`config.mk`:
```
export PLATFORM = asap7
export DESIGN_NAME = vga_wr_queue_flat
export DESIGN_NICKNAME = d
export VERILOG_FILES = /design/src/rtl/vga_wr_queue_if.sv /design/src/rtl/vga_wr_queue.sv /design/src/flat_wrapper.sv
export SDC_FILE = /design/constraint.sdc
export NUM_CORES = 1
export LEC_CHECK = 0
export BUFFER_PORTS_ARGS = -buffer_cell BUFx2_ASAP7_75t_R
export CAP_MARGIN = 20
export CORE_MARGIN = 1
export CORE_UTILIZATION = 35
export CORNER = TC
export DETAILED_ROUTE_END_ITERATION = 10
export PLACE_DENSITY = 0.55
export SETUP_SLACK_MARGIN = 2.0
export SYNTH_ARGS = -nofsm -noshare
export SYNTH_HDL_FRONTEND = slang
export SYNTH_SLANG_ARGS = --single-unit
```
`constraint.sdc`:
```
# times in ps, capacitances in fF
create_clock -name clk -period 630 [get_ports clk]
set_clock_uncertainty 20 [all_clocks]
set_input_delay 94.5 -clock clk [delete_from_list [all_inputs] [get_ports clk]]
set_output_delay 94.5 -clock clk [all_outputs]
set_load 2 [all_outputs]
```
`src/rtl/vga_wr_queue_if.sv`:
```
// Pixel-write bus between the CPU VGA port and the write queue, plus the
// queue's status and video memory write outputs.
interface vga_wr_queue_if #(
  parameter int DEPTH = 8,
  parameter int XW    = 8,
  parameter int YW    = 8,
  parameter int CW    = 3
);
  localparam int CNTW = $clog2(DEPTH) + 1;

  logic            wr_en;
  logic [XW-1:0]   wr_x;
  logic [YW-1:0]   wr_y;
  logic [CW-1:0]   wr_c;
  logic            blank;
  logic            full;
  logic            empty;
  logic [CNTW-1:0] count;
  logic            overflow;
  logic            mem_we;
  logic [XW-1:0]   mem_x;
  logic [YW-1:0]   mem_y;
  logic [CW-1:0]   mem_c;

  modport master (
    output wr_en, wr_x, wr_y, wr_c, blank,
    input  full, empty, count, overflow, mem_we, mem_x, mem_y, mem_c
  );

  modport slave (
    input  wr_en, wr_x, wr_y, wr_c, blank,
    output full, empty, count, overflow, mem_we, mem_x, mem_y, mem_c
  );
endinterface

```
`src/rtl/vga_wr_queue.sv`:
```
// CPU pixel-write FIFO that drains into video memory only during blanking.
// Define VGA_WR_COALESCE_EN to merge repeated writes to the newest queued pixel.
module vga_wr_queue #(
  parameter int DEPTH = 8,
  parameter int XW    = 8,
  parameter int YW    = 8,
  parameter int CW    = 3
) (
  input logic          clk,
  input logic          reset,
  vga_wr_queue_if.slave bus
);
  // state | meaning
  // IDLE  | waiting for blank with entries queued; never pops
  // DRAIN | pops one entry per cycle while blank=1
  localparam int AW   = $clog2(DEPTH);
  localparam int CNTW = AW + 1;
  localparam int EW   = XW + YW + CW;
  localparam logic [0:0] IDLE  = 1'b0;
  localparam logic [0:0] DRAIN = 1'b1;

  logic [EW-1:0]   store [DEPTH];
  logic [AW-1:0]   rd_ptr, wr_ptr;
  logic [CNTW-1:0] count_q, count_nxt;
  logic [0:0]      state;
  logic            ovf_q, full, empty, pop, push, drop, coal;
  logic            we_q;
  logic [XW-1:0]   x_q;
  logic [YW-1:0]   y_q;
  logic [CW-1:0]   c_q;

  assign full  = (count_q == CNTW'(DEPTH));
  assign empty = (count_q == '0);
  assign pop   = (state == DRAIN) && bus.blank && !empty;

`ifdef VGA_WR_COALESCE_EN
  logic [AW-1:0] last_ptr;
  assign last_ptr = wr_ptr - 1'b1;
  // The newest entry can only be the head being popped when it is the sole entry.
  assign coal = bus.wr_en && !empty
             && (store[last_ptr][EW-1:CW] == {bus.wr_x, bus.wr_y})
             && !(pop && (rd_ptr == last_ptr));
`else
  assign coal = 1'b0;
`endif

  assign push = bus.wr_en && !full && !coal;
  assign drop = bus.wr_en && full && !coal;

  always_comb begin
    count_nxt = count_q;
    case ({push, pop})
      2'b10:   count_nxt = count_q + 1'b1;
      2'b01:   count_nxt = count_q - 1'b1;
      default: count_nxt = count_q;
    endcase
  end

  always_ff @(posedge clk) begin
    if (push)
      store[wr_ptr] <= {bus.wr_x, bus.wr_y, bus.wr_c};
`ifdef VGA_WR_COALESCE_EN
    else if (coal)
      store[last_ptr][CW-1:0] <= bus.wr_c;
`endif
  end

  always_ff @(posedge clk or posedge reset) begin
    if (reset) begin
      rd_ptr  <= '0;
      wr_ptr  <= '0;
      count_q <= '0;
      state   <= IDLE;
      ovf_q   <= 1'b0;
      we_q    <= 1'b0;
      x_q     <= '0;
      y_q     <= '0;
      c_q     <= '0;
    end else begin
      count_q <= count_nxt;
      if (push) wr_ptr <= wr_ptr + 1'b1;
      if (drop) ovf_q <= 1'b1;
      we_q <= pop;
      if (pop) begin
        rd_ptr <= rd_ptr + 1'b1;
        x_q    <= store[rd_ptr][EW-1 -: XW];
        y_q    <= store[rd_ptr][CW +: YW];
        c_q    <= store[rd_ptr][CW-1:0];
      end
      case (state)
        IDLE:    if (bus.blank && !empty) state <= DRAIN;
        DRAIN:   if (!bus.blank || (count_nxt == '0)) state <= IDLE;
        default: state <= IDLE;
      endcase
    end
  end

  assign bus.full     = full;
  assign bus.empty    = empty;
  assign bus.count    = count_q;
  assign bus.overflow = ovf_q;
  assign bus.mem_we   = we_q;
  assign bus.mem_x    = x_q;
  assign bus.mem_y    = y_q;
  assign bus.mem_c    = c_q;
endmodule

```
`src/flat_wrapper.sv`:
```
// flat-port wrapper written by rule: the top's interface ports become plain ports
module vga_wr_queue_flat 
#(
  parameter int DEPTH = 8,
  parameter int XW    = 8,
  parameter int YW    = 8,
  parameter int CW    = 3
)
  (clk, reset, bus_wr_en, bus_wr_x, bus_wr_y, bus_wr_c, bus_blank, bus_full, bus_empty, bus_count, bus_overflow, bus_mem_we, bus_mem_x, bus_mem_y, bus_mem_c);
  vga_wr_queue_if #(.DEPTH(DEPTH), .XW(XW), .YW(YW), .CW(CW)) bus_i ();
  input logic clk;
  input logic reset;
  input wire logic [$bits(bus_i.wr_en)-1:0] bus_wr_en;
  input wire logic [$bits(bus_i.wr_x)-1:0] bus_wr_x;
  input wire logic [$bits(bus_i.wr_y)-1:0] bus_wr_y;
  input wire logic [$bits(bus_i.wr_c)-1:0] bus_wr_c;
  input wire logic [$bits(bus_i.blank)-1:0] bus_blank;
  output wire logic [$bits(bus_i.full)-1:0] bus_full;
  output wire logic [$bits(bus_i.empty)-1:0] bus_empty;
  output wire logic [$bits(bus_i.count)-1:0] bus_count;
  output wire logic [$bits(bus_i.overflow)-1:0] bus_overflow;
  output wire logic [$bits(bus_i.mem_we)-1:0] bus_mem_we;
  output wire logic [$bits(bus_i.mem_x)-1:0] bus_mem_x;
  output wire logic [$bits(bus_i.mem_y)-1:0] bus_mem_y;
  output wire logic [$bits(bus_i.mem_c)-1:0] bus_mem_c;
  assign bus_i.wr_en = bus_wr_en;
  assign bus_i.wr_x = bus_wr_x;
  assign bus_i.wr_y = bus_wr_y;
  assign bus_i.wr_c = bus_wr_c;
  assign bus_i.blank = bus_blank;
  assign bus_full = bus_i.full;
  assign bus_empty = bus_i.empty;
  assign bus_count = bus_i.count;
  assign bus_overflow = bus_i.overflow;
  assign bus_mem_we = bus_i.mem_we;
  assign bus_mem_x = bus_i.mem_x;
  assign bus_mem_y = bus_i.mem_y;
  assign bus_mem_c = bus_i.mem_c;
  vga_wr_queue #(.DEPTH(DEPTH), .XW(XW), .YW(YW), .CW(CW)) u_core (.clk(clk), .reset(reset), .bus(bus_i));
endmodule
```
After elaboration in Yosys (flattened, before gate mapping). Memory sizes are Yosys's and may differ from the RTL's. A register that Yosys moved wholly into a read port is not among the register bits. Index checks and enable logic that the tools add are counted.

Flip-flop bits (word level): 13. Memory bits (writable): 152. Input bits: 23. Output and inout bits: 27. Word-level logic and storage cells: 32. Memories kept: 1.

Add/sub/neg operators: 4. Eq/ne operators: 3. Multiplexer cells: 6. Bitwise gates (word level): 1. Reduce and logical (&&, ||, !) cells: 11.

Memories: u_core.store (words 8, width 19, rd ports 1, clocked after Yosys merged registers in 1, write ports 1, RTL line vga_wr_queue.sv:22) `logic [EW-1:0] store [DEPTH];`.

Operator list (count): 4-bit logical NOT (2); 4-bit one-hot mux with 2 select lines (1); 3-bit by 1-bit adder with 3-bit output (second input constant) (2); 1-bit logical AND (5); 4-bit by 1-bit adder with 4-bit output (second input constant) (1); 4-bit equality test (second input constant) (1); 1-bit 2-to-1 mux (4); 4-bit by 1-bit subtractor with 4-bit output (second input constant) (1); 1-bit logical NOT (3); 2-bit by 1-bit equality test with 1-bit output (second input constant) (1); 2-bit equality test (second input constant) (1); 1-bit one-hot mux with 2 select lines (1); 1-bit logical OR (1); 1-bit inverter (1).

Logic depth before layout (Yosys ltp). Gate-level depths: netlist of run 1.

Depth in word-level cells: 9. Mapped depth: 12. Mapped depth without buffers: 10.

Least setup slack after synthesis of run 1. Ideal clock, no wire load.

Path kind: reg2reg. From: register u_core.count_q[0] (netlist: u_core.bus.count[0]). To: register u_core.state. Setup time: 28.6 ps. Data arrival time: 330.6 ps. Required time: 581.4 ps. Slack: 250.8 ps. Cell stages (with the launch flop): 13. Buffers on the path: 2. Period minus slack after synthesis: 379.2 ps. Cells stage by stage: DFFASRHQNx1 > BUFx6f > AND4x1 > BUFx6f > OR3x2 > INVx3 > AND2x4 > FAx1 > INVx1 > AND3x1 > OR3x1 > AO32x1 > AOI221x1.

Cells in the longest elaborated chain, start to end: 9. Elaborated cells between the ends (all ways): 17. Classes of those cells: add/sub (2); eq/ne (3); mux (4); reduce/logical (8).

RTL lines: start, declared (RTL line vga_wr_queue.sv:24) `logic [CNTW-1:0] count_q, count_nxt;`; start signal, assigned (RTL line vga_wr_queue.sv:80) `count_q <= count_nxt;`; 4-bit logical NOT (*) (RTL line vga_wr_queue.sv:33) `assign empty = (count_q == '0);`; via bus_empty (RTL line flat_wrapper.sv:19) `output wire logic [$bits(bus_i.empty)-1:0] bus_empty;`; 1-bit logical NOT (*) (RTL line vga_wr_queue.sv:34, vga_wr_queue.sv:91); 1-bit logical AND (RTL line vga_wr_queue.sv:34) `assign pop = (state == DRAIN) && bus.blank && !empty;`; 2-bit by 1-bit equality test with 1-bit output / 2-bit equality test (equally long branches) (RTL line vga_wr_queue.sv:52) `case ({push, pop})`; 4-bit one-hot mux with 2 select lines (RTL line vga_wr_queue.sv:52); 4-bit logical NOT (RTL line vga_wr_queue.sv:92) `DRAIN: if (!bus.blank || (count_nxt == '0)) state <= IDLE;`; 1-bit logical OR (RTL line vga_wr_queue.sv:92); 1-bit 2-to-1 mux (RTL line vga_wr_queue.sv:92); 1-bit one-hot mux with 2 select lines (*) (RTL line vga_wr_queue.sv:90) `case (state)`; end signal, assigned (RTL line vga_wr_queue.sv:91) `IDLE: if (bus.blank && !empty) state <= DRAIN;`; end signal, assigned (RTL line vga_wr_queue.sv:92); end signal, assigned (RTL line vga_wr_queue.sv:93) `default: state <= IDLE;`; end, declared (RTL line vga_wr_queue.sv:25) `logic [0:0] state;`.

The timed path passes the listed nets; every way through them passes the cells marked *. A chain may end at the register's enable or synchronous reset.

Worst setup path after layout of run 1.
From: register u_core.count_q[0] (netlist: u_core.bus.count[0]). To: register u_core.state.

Cells in the longest elaborated chain, start to end: 9. Elaborated cells between the ends (all ways): 17. Classes of those cells: add/sub (2); eq/ne (3); mux (4); reduce/logical (8).

RTL lines (RTL line): 4-bit equality test / 4-bit logical NOT (equally long branches) (vga_wr_queue.sv:32, vga_wr_queue.sv:33); 1-bit logical NOT, on equally long branches (vga_wr_queue.sv:47, vga_wr_queue.sv:34, vga_wr_queue.sv:91); 1-bit logical AND, on equally long branches (vga_wr_queue.sv:47, vga_wr_queue.sv:34); 2-bit by 1-bit equality test with 1-bit output / 2-bit equality test (equally long branches) (vga_wr_queue.sv:52); 4-bit one-hot mux with 2 select lines (vga_wr_queue.sv:52); 4-bit logical NOT (vga_wr_queue.sv:92); 1-bit logical OR (vga_wr_queue.sv:92); 1-bit 2-to-1 mux (vga_wr_queue.sv:92); 1-bit one-hot mux with 2 select lines (*) (vga_wr_queue.sv:90).

Mark *: on every way between the ends. The rest lies on a longest branch, timed or not.

==> results of run 1 <==
## synth_stat cells (2+ instances only)
master,instances,share of area [%]
AND2x2,3,0.21
AND2x4,2,0.24
AND3x1,26,1.9
AND4x1,4,0.33
AO21x1,135,9.6
BUFx12f,2,0.43
BUFx2,51,3.0
BUFx3,7,0.50
BUFx4f,3,0.29
BUFx6f,7,0.83
DFFASRHQNx1,32,9.9
DFFHQNx1,152,36
INVx1,109,3.9
NAND2x1,117,8.3
NOR2x1,115,8.2
OA211x2,77,7.3
OA21x2,41,3.4
OAI21x1,2,0.19
OR3x1,41,2.9
OR4x1,2,0.17
XNOR2x2,7,0.92
## cells by family (layout without fill, tap and decap cells)
family                     count (synthesis)  count (layout)  share of synthesized area [%]
other                                      1              32                        0.03565
xor gates and xnor gates                   8               8                          1.058
AOI/OAI and AO/OA                        258             258                          20.95
DFF                                      184             184                          46.01
adders and majority gates                  1               1                         0.1664
and+or+nand+nor                          314             314                          22.76
buffers and inverters                    180             205                          9.020
## metal layers
metal / up-vias / global-route usage, % / share of wire [%]
M4: 50 / 1.750 / 4.4
M7: - / 0 / 0
M3: 201 / 12.49 / 45
M1: 3141 / - / -
M5: 0 / 1.608 / 2.0
M2: 4265 / 17.27 / 48
M6: 0 / 0 / 0
## final cells by class
cell class	instances	area, um^2
clock buffer	21	4.432
clock inverter	11	2.231
fill	1743	214.0
inverter	110	4.841
multi-input combinational	581	55.13
sequential	184	56.45
tap	138	4.024
tie	32	1.400
timing repair buffer	63	5.555
## worst max-delay path by stage
stage                                       start                endpoint  slack (ps)  depth (start not counted)
CTS                 u_core.bus.count[0]$_DFF_PP0_  u_core.state$_DFF_PP0_         134                         10
finish              u_core.bus.count[0]$_DFF_PP0_  u_core.state$_DFF_PP0_         135                         10
floorplan           u_core.bus.count[0]$_DFF_PP0_  u_core.state$_DFF_PP0_         251                         12
global route        u_core.bus.count[0]$_DFF_PP0_  u_core.state$_DFF_PP0_         112                         10
global placement    u_core.bus.count[0]$_DFF_PP0_  u_core.state$_DFF_PP0_         141                         10
detailed placement  u_core.bus.count[0]$_DFF_PP0_  u_core.state$_DFF_PP0_         134                         10
## metrics by stage
stage / hold WS (ps) / cell area (um^2) / setup WS [ps]
after floorplan: 44.30 / 124.0 / 250.8
after global placement: 45.59 / 126.5 / 141.1
after detailed placement: 45.32 / 126.5 / 133.7
after CTS: 11.02 / 133.2 / 133.7
after global routing: 7.162 / 134.1 / 111.7
final: 11.86 / 134.1 / 134.6
## state kept, by name (all words and copies together), names as in the netlist
name and count:
u_core.rd_ptr 3, u_core.bus.mem_y 8, u_core.bus.count 4, u_core.state 1, u_core.bus.mem_x 8, u_core.store 152
u_core.bus.mem_we 1, u_core.wr_ptr 3, u_core.bus.mem_c 3, u_core.bus.overflow 1
## worst register-to-register path, delay by kind of cell, from the launching register on
| kind | cells | stage delay (ps) |
|---|---|---|
| AND/OR/NAND/NOR | 5 | 205 |
| flip-flops | 1 | 92 |
| buffers and inverters | 2 | 78 |
| AO/OA/AOI/OAI | 2 | 50 |
| adder cells (fa/ha/maj) | 1 | 30 |
## power breakdown
part / switching, mW / internal (mW)
Combinational: 0.370 / 0.445
Clock: 0.143 / 0.159
Sequential: 0.137 / 0.659
Total: 0.650 / 1.26
## cell usage in the layout (no fill, tap or decap), drive strengths merged, types with 2 or more instances in the layout
master,n
AND3,26
BUF,84
AND4,4
DFFASRHQN,32
CKINVDC,5
TIEHI,32
OR4,2
OR3,42
OA211,77
NAND2,117
INV,116
AND2,5
OA21,41
OAI21,2
DFFHQN,152
NOR2,115
XNOR2,8
AO21,135
==> results_dict.tcl, run 1 <==
set metrics [dict create \
    end_kind "flip-flop" \
    clock_sinks 184 \
    ant_nets 0 \
    root_buffer "BUFx4" \
    port_buffers 49 \
    die_area_um2 429.4 \
    max_stage_delay_ps 92 \
    cts_resized 0 \
    cts_made_buffers 17 \
    critPathKind "reg -> reg" \
    maxCapViolCount 0 \
    wl_m2_mm 1.140 \
    totalWireLength_mm 2.363 \
    clk_latency_ps 89 \
    setup_viol 0 \
    synth.distinct_cells 32 \
    die_x_um 20.72 \
    ios 50 \
    stdcell_count 1140 \
    holdBufCountCts 0 \
    yosysSeqAreaShare_pct 46.01 \
    die_h_um 20.72 \
    total_power_mw 1.913 \
    routabilityCongestion 0.5333 \
    m4_length_um 105 \
    critPathBufInv 2 \
    drtIter0Drc 138 \
    min_path_cells 3 \
    drc 0 \
    cp.arrival_ps 543 \
    fin_crit_ps 495.4 \
    core_um2 348.1 \
    r2r_end "u_core.state$_DFF_PP0_" \
    syn-instance-count 946 \
    grt_use_total_pct 6.758 \
    fin_setup_tns_ps 0 \
    grt_pass1_wl_mm 3.679 \
    cts_tree "built" \
    vias_per_cell 6.717 \
    cp_top_family "simple AND/OR/NAND/NOR gates" \
    utilization_pct 38.51 \
    antenna_cells 0 \
    grt_setup_unrepaired "false" \
    clk_path_buf_depth 2 \
    r2r-start "u_core.bus.count[0]$_DFF_PP0_" \
    cp.required_ps 677 \
    hold_violations 0 \
    hpwl_mm 1.390 \
    worstPathMaxFanout 25 \
    num_vias 7657 \
    clk_pin_slew_ps 19 \
    power.leakage_nw 99.73 \
    p_per_area_nw_per_um2 14270 \
    h-tree-depth 4 \
    postCtsSetupBuffers 0 \
    post_drt_wl_per_cell_um 2.073 \
    nets 1013 \
    ys_seq_elements 184 \
    synth_area_um2 122.7 \
    drive_gt1_share_pct 22.85 \
    ir_drop_v 0.003114 \
    synth_area_per_cell_um2 0.1297 \
    grt_overflow 0 \
    synth_top_flop_cell "DFFHQNx1" \
    reg2reg_depth 10 \
    grt_max_degree 156 \
    worstSetupStartpointType "flip-flop" \
    outcome "completed" \
    grt_pass1_vias 6845 \
    worst_path_max_delay_cell "DFFASRHQNx1" \
    max_freq_ghz 2.019 \
    reg2reg_slack_ps 135 \
    rows 69 \
    ys_async_sr_fraction_pct 17.39 \
    dp_cells 1106 \
    hp-start "bus_blank" \
    relSlewSlack_pct 24.66 \
    m3_length_mm 1.070 \
    drt_pass1_iterations 4 \
    area_delta_synth_final_pct 9.269 \
    path_cells "AND4x1, OR3x2, INVx3, AND2x4, FAx1, INVx1, AND3x1, OR3x1, AO32x1, AOI221x1" \
    start_util_pct 35.25 \
    slew_viol_final 0 \
    yosysWarnings 1 \
    hold_path.class "in -> reg" \
    fin_crit_sh_pct 78.64 \
    whs_endpoint "u_core.state$_DFF_PP0_" \
    tightest_slew_ps 241.1 \
]
(Power assumes the default switching activity.)
==> run 2: changes to the inputs <==
clock period = 512 ps   (was 630 ps; I/O delays follow)
==> results_dict.tcl, run 2 (synthesis results as in run 1) <==
set metrics [dict create \
    h-tree-depth 4 \
    worst_path_max_delay_cell "DFFASRHQNx1" \
    nets 1031 \
    reg2reg_depth 10 \
    fill_cells 1758 \
    ant_nets 0 \
    cp.arrival_ps 474 \
    rows 69 \
    ir_drop_v 0.003790 \
    start_util_pct 35.25 \
    drc 0 \
    fin_crit_ps 426.6 \
    worstSetupStartpointType "flip-flop" \
    core_um2 348.1 \
    setup_viol 0 \
    clk_path_buf_depth 2 \
    fin_setup_tns_ps 0 \
    setup_slack_ps 85.41 \
    die_area_um2 429.4 \
    ios 50 \
    hold_violations 0 \
    worstPathMaxFanout 23 \
    drtIter0Drc 177 \
    holdBufCountCts 4 \
    area_delta_synth_final_pct 9.816 \
    port_buffers 49 \
    routabilityCongestion 0.5337 \
    r2r-start "u_core.bus.count[0]$_DFF_PP0_" \
    regMostFlops "u_core.store" \
    grt_overflow 0 \
    grt_max_degree 156 \
    outcome "completed" \
    drt_pass1_iterations 4 \
    tightest_slew_ps 300.4 \
    r2r_end "u_core.state$_DFF_PP0_" \
    grt_setup_unrepaired "false" \
    cts_made_buffers 17 \
    reg2reg_slack_ps 85 \
    final_cell_mix "152 x DFFHQNx1, 135 x AO21x1, 117 x NAND2x1" \
    fin_crit_sh_pct 83.32 \
    grt_pass1_vias 6889 \
    cp.required_ps 559 \
    postCtsSetupBuffers 0 \
    num_vias 7753 \
    maxCapViolCount 0 \
    grt_use_total_pct 6.744 \
    final_common_cell "DFFHQNx1" \
    root_buffer "BUFx4" \
    totalWireLength_mm 2.353 \
    die_x_um 20.72 \
    path_cells "AND4x1, OR3x2, INVx3, AND2x4, FAx1, INVx1, AND3x1, OR3x1, AO32x1, AOI221x1" \
    critPathKind "reg -> reg" \
    max_freq_ghz 2.344 \
    end_kind "flip-flop" \
    vias_per_cell 6.695 \
    clk_latency_ps 88 \
    hpwl_mm 1.430 \
    clk_pin_slew_ps 18 \
    clock_sinks 184 \
    max_stage_delay_ps 92 \
    cp-endpoint "u_core.state$_DFF_PP0_" \
    hold_path.class "in -> reg" \
    drive_gt1_share_pct 24.22 \
    p_per_area_nw_per_um2 17490 \
    die_h_um 20.72 \
    cts_tree "built" \
    power.leakage_nw 101.1 \
    relSlewSlack_pct 6.110 \
    post_drt_wl_per_cell_um 2.032 \
    antenna_cells 0 \
    grt_pass1_wl_mm 3.669 \
    slew_viol_final 0 \
    crit_path_start "u_core.bus.count[0]$_DFF_PP0_" \
    cts_resized 0 \
    largest_register_ffs 152 \
    dp_slack_ps 86.83 \
]
## run 2: worst max-delay path: cells and delay by family (launching register included)
| family | cells | cell delay, ps |
|---|---|---|
| DFF | 1 | 92 |
| and+or+nand+nor | 5 | 159 |
| adders and majority gates | 1 | 31 |
| AOI/OAI and AO/OA | 2 | 49 |
| buffers and inverters | 2 | 50 |
## run 2: how the worst min path moves through the flow
stage	start	to	slack, ps	cells after the start
finish	bus_wr_x[3]	u_core.store[4][14]$_DFFE_PP_	5	2
CTS	bus_wr_c[0]	u_core.store[5][0]$_DFFE_PP_	0.4	2
global route	bus_wr_x[3]	u_core.store[5][14]$_DFFE_PP_	0.2	2
global placement	u_core.store[7][11]$_DFFE_PP_	u_core.store[7][11]$_DFFE_PP_	46	2
detailed placement	u_core.store[7][5]$_DFFE_PP_	u_core.store[7][5]$_DFFE_PP_	45	2
floorplan	u_core.store[7][0]$_DFFE_PP_	u_core.store[7][0]$_DFFE_PP_	44	2
## run 2: layer usage
layer	vias to the layer above	share of wire [%]	routed length (um)	track usage [%]
M6	0	0	0	0
M2	4301	49	1160	17.35
M4	46	4.8	114	1.849
M1	3178	-	-	-
M7	-	0	0	0
M5	0	1.8	43	1.608
M3	228	44	1035	12.29
## run 2: cell type report
type / instances / area [um^2] / area share [%]
timing repair buffer: 81 / 6.444 / 4.783
tie: 32 / 1.400 / 1.039
tap: 138 / 4.024 / 2.987
multi-input combinational: 581 / 55.13 / 40.92
clock inverter: 10 / 1.764 / 1.309
clock buffer: 22 / 4.680 / 3.474
sequential: 184 / 56.45 / 41.90
inverter: 110 / 4.841 / 3.593
## run 2: power breakdown
part / total (mW) / internal (mW) / switching (mW)
Sequential: 0.969 / 0.811 / 0.159
Clock: 0.380 / 0.204 / 0.176
Combinational: 1.01 / 0.545 / 0.461
Total: 2.36 / 1.56 / 0.796
## run 2: stage by stage
stage	utilization [%]	std cells	total power, mW	hold WS (ps)	instance area [um^2]
after floorplan	-	977	1.890	44.30	124.0
after global placement	36.54	1111	1.985	45.57	127.2
after detailed placement	36.54	1111	1.989	45.19	127.2
after CTS	38.48	1147	2.364	0.3655	133.9
after global routing	38.71	1158	2.446	0.1995	134.7
final	38.71	1158	2.356	4.931	134.7
==> run 3: changes to the inputs <==
PLACE_DENSITY = 0.57   (was 0.55)
clock period = 340 ps   (was 512 ps; I/O delays follow)
==> results_dict.tcl, run 3 (synthesis results as in run 1) <==
set metrics [dict create \
    outcome "completed" \
    root_buffer "BUFx4" \
    power.leakage_nw 107.5 \
    cts_tree "built" \
    grt_pass1_wl_mm 3.732 \
    final_common_cell "DFFHQNx1" \
    cp.required_ps 385 \
    maxCapViolCount 0 \
    relSlewSlack_pct 68.00 \
    final_design_area_no_fill_um2 139.3 \
    hold_path.class "in -> reg" \
    reg2reg_slack_ps 8 \
    ios 50 \
    setup_viol 0 \
    area_delta_synth_final_pct 13.56 \
    routabilityCongestion 0.5450 \
    final_cell_mix "152 x DFFHQNx1, 135 x AO21x1, 117 x NAND2x1" \
    swShare_pct 33.71 \
    power_frac_comb_pct 43.9 \
    die_x_um 20.72 \
    grt_overflow 0 \
    port_buffers 49 \
    whs_ps 6.352 \
    ant_nets 0 \
    fill_cells 1772 \
    fin_crit_ps 332.0 \
    hpwl_mm 1.499 \
    setup_slack_ps 7.958 \
    rows 69 \
    totalWireLength_mm 2.347 \
    die_h_um 20.72 \
    drive_gt1_share_pct 27.96 \
    nets 1084 \
    r2r-start "u_core.bus.count[3]$_DFF_PP0_" \
    worst_path_max_delay_cell "DFFASRHQNx1" \
    critPathKind "reg -> reg" \
    power.switching_mw 1.213 \
    slew_viol_final 0 \
    cts_made_buffers 17 \
    r2r_end "u_core.state$_DFF_PP0_" \
    antenna_cells 0 \
    grt_pass1_vias 7156 \
    fin_crit_sh_pct 97.66 \
    grt_use_total_pct 6.778 \
    h-tree-depth 4 \
    worstSetupStartpointType "flip-flop" \
    reg2reg_depth 10 \
    ir_drop_v 0.005130 \
    post_drt_wl_per_cell_um 1.938 \
    end_kind "flip-flop" \
    core_um2 348.1 \
    critPathBufInv 2 \
    clock_sinks 184 \
    grt_setup_unrepaired "true" \
    pwr-share-clk_pct 15.9 \
    p_int_mw 2.385 \
    cp_top_family "simple AND/OR/NAND/NOR gates" \
    dpl_cell_area_um2 129.6 \
    drtIter0Drc 147 \
    grt_max_degree 41 \
    drt_pass1_iterations 3 \
    crit_path_start "u_core.bus.count[3]$_DFF_PP0_" \
    fin_setup_tns_ps 0 \
    clk_latency_ps 86 \
    hold_violations 0 \
    total_power_mw 3.598 \
    worstPathMaxFanout 3 \
    vias_per_cell 6.559 \
    drc 0 \
    max_stage_delay_ps 60 \
    path_cells "AND4x1, OR3x2, INVx3, AND2x4, FAx1, INVx1, AND3x1, AO21x1, AO32x1, AOI221x1" \
    dp_slack_ps 3.717 \
    clk_path_buf_depth 2 \
    largest_register_ffs 152 \
    p_per_area_nw_per_um2 25820 \
    cp-endpoint "u_core.state$_DFF_PP0_" \
    cp.arrival_ps 377 \
    tightest_slew_ps 102.4 \
    start_util_pct 35.25 \
    die_area_um2 429.4 \
    pwr-share-seq_pct 40.3 \
    crit_cells 10 \
    num_vias 7943 \
    regMostFlops "u_core.store" \
    max_freq_ghz 3.012 \
    clk_pin_slew_ps 19 \
]
run 3: stage by stage:
| step | cells | utilization (%) |
|---|---|---|
| 2_1_floorplan | 977 | - |
| 3_3_place_gp | 1132 | 37.24 |
| 5_1_grt | 1211 | 40.03 |
| 6_report | 1211 | 40.03 |
| 4_1_cts | 1208 | 39.94 |
| 3_5_place_dp | 1132 | 37.24 |
run 3: repair_timing:
| item | 4_1_cts | 5_1_grt |
|---|---|---|
| setup buffers | 0 | 3 |
| hold buffers | 44 | 0 |
| endpoints found under the setup margin | 0 | 12 |
| resized for setup | 0 | 1 |
| hold endpoints to repair | 186 | 0 |
run 3: layout make-up:
type / count / area [um^2] / share of cell area (%)
flip-flops and latches: 184 / 56.45 / 40.52
multi-input cells: 581 / 55.13 / 39.57
repair buffers: 134 / 11.27 / 8.089
inverters: 110 / 4.841 / 3.474
clock buffers: 21 / 4.651 / 3.338
well taps: 138 / 4.024 / 2.888
clock inverters: 11 / 1.560 / 1.120
tie cells: 32 / 1.400 / 1.005
run 3: per-layer routing:
layer	wire length, um	global-route usage [%]	vias to the layer above
M7	0	0	-
M3	1072	12.87	268
M4	143	1.570	42
M6	0	0	0
M1	-	-	3283
M5	37	1.523	0
M2	1094	17.16	4350
run 3: worst min path at each step:
stage	start	end	slack [ps]	cells past startpoint
floorplan	bus_wr_en	u_core.bus.overflow$_DFFE_PP0P_	39	1
global placement	u_core.store[7][1]$_DFFE_PP_	u_core.store[7][1]$_DFFE_PP_	45	2
detailed placement	u_core.store[7][7]$_DFFE_PP_	u_core.store[7][7]$_DFFE_PP_	45	2
CTS	bus_wr_en	u_core.bus.overflow$_DFFE_PP0P_	0.8	4
global route	bus_wr_en	u_core.bus.overflow$_DFFE_PP0P_	3	4
finish	bus_wr_en	u_core.bus.overflow$_DFFE_PP0P_	6	4
run 3: worst min-delay path, delay by kind of cell:
kind | cells | cell delay, ps
compound gates | 1 | 20
buf+inv | 3 | 57
run 3: power by group through the flow:
stage               Sequential [mW]  Clock [mW]  Combinational [mW]
floorplan                      1.46           0                1.39
global placement               1.47           0                1.56
detailed placement             1.47           0                1.57
CTS                            1.45       0.581                1.58
global route                   1.47       0.597                1.67
finish                         1.45       0.571                1.58
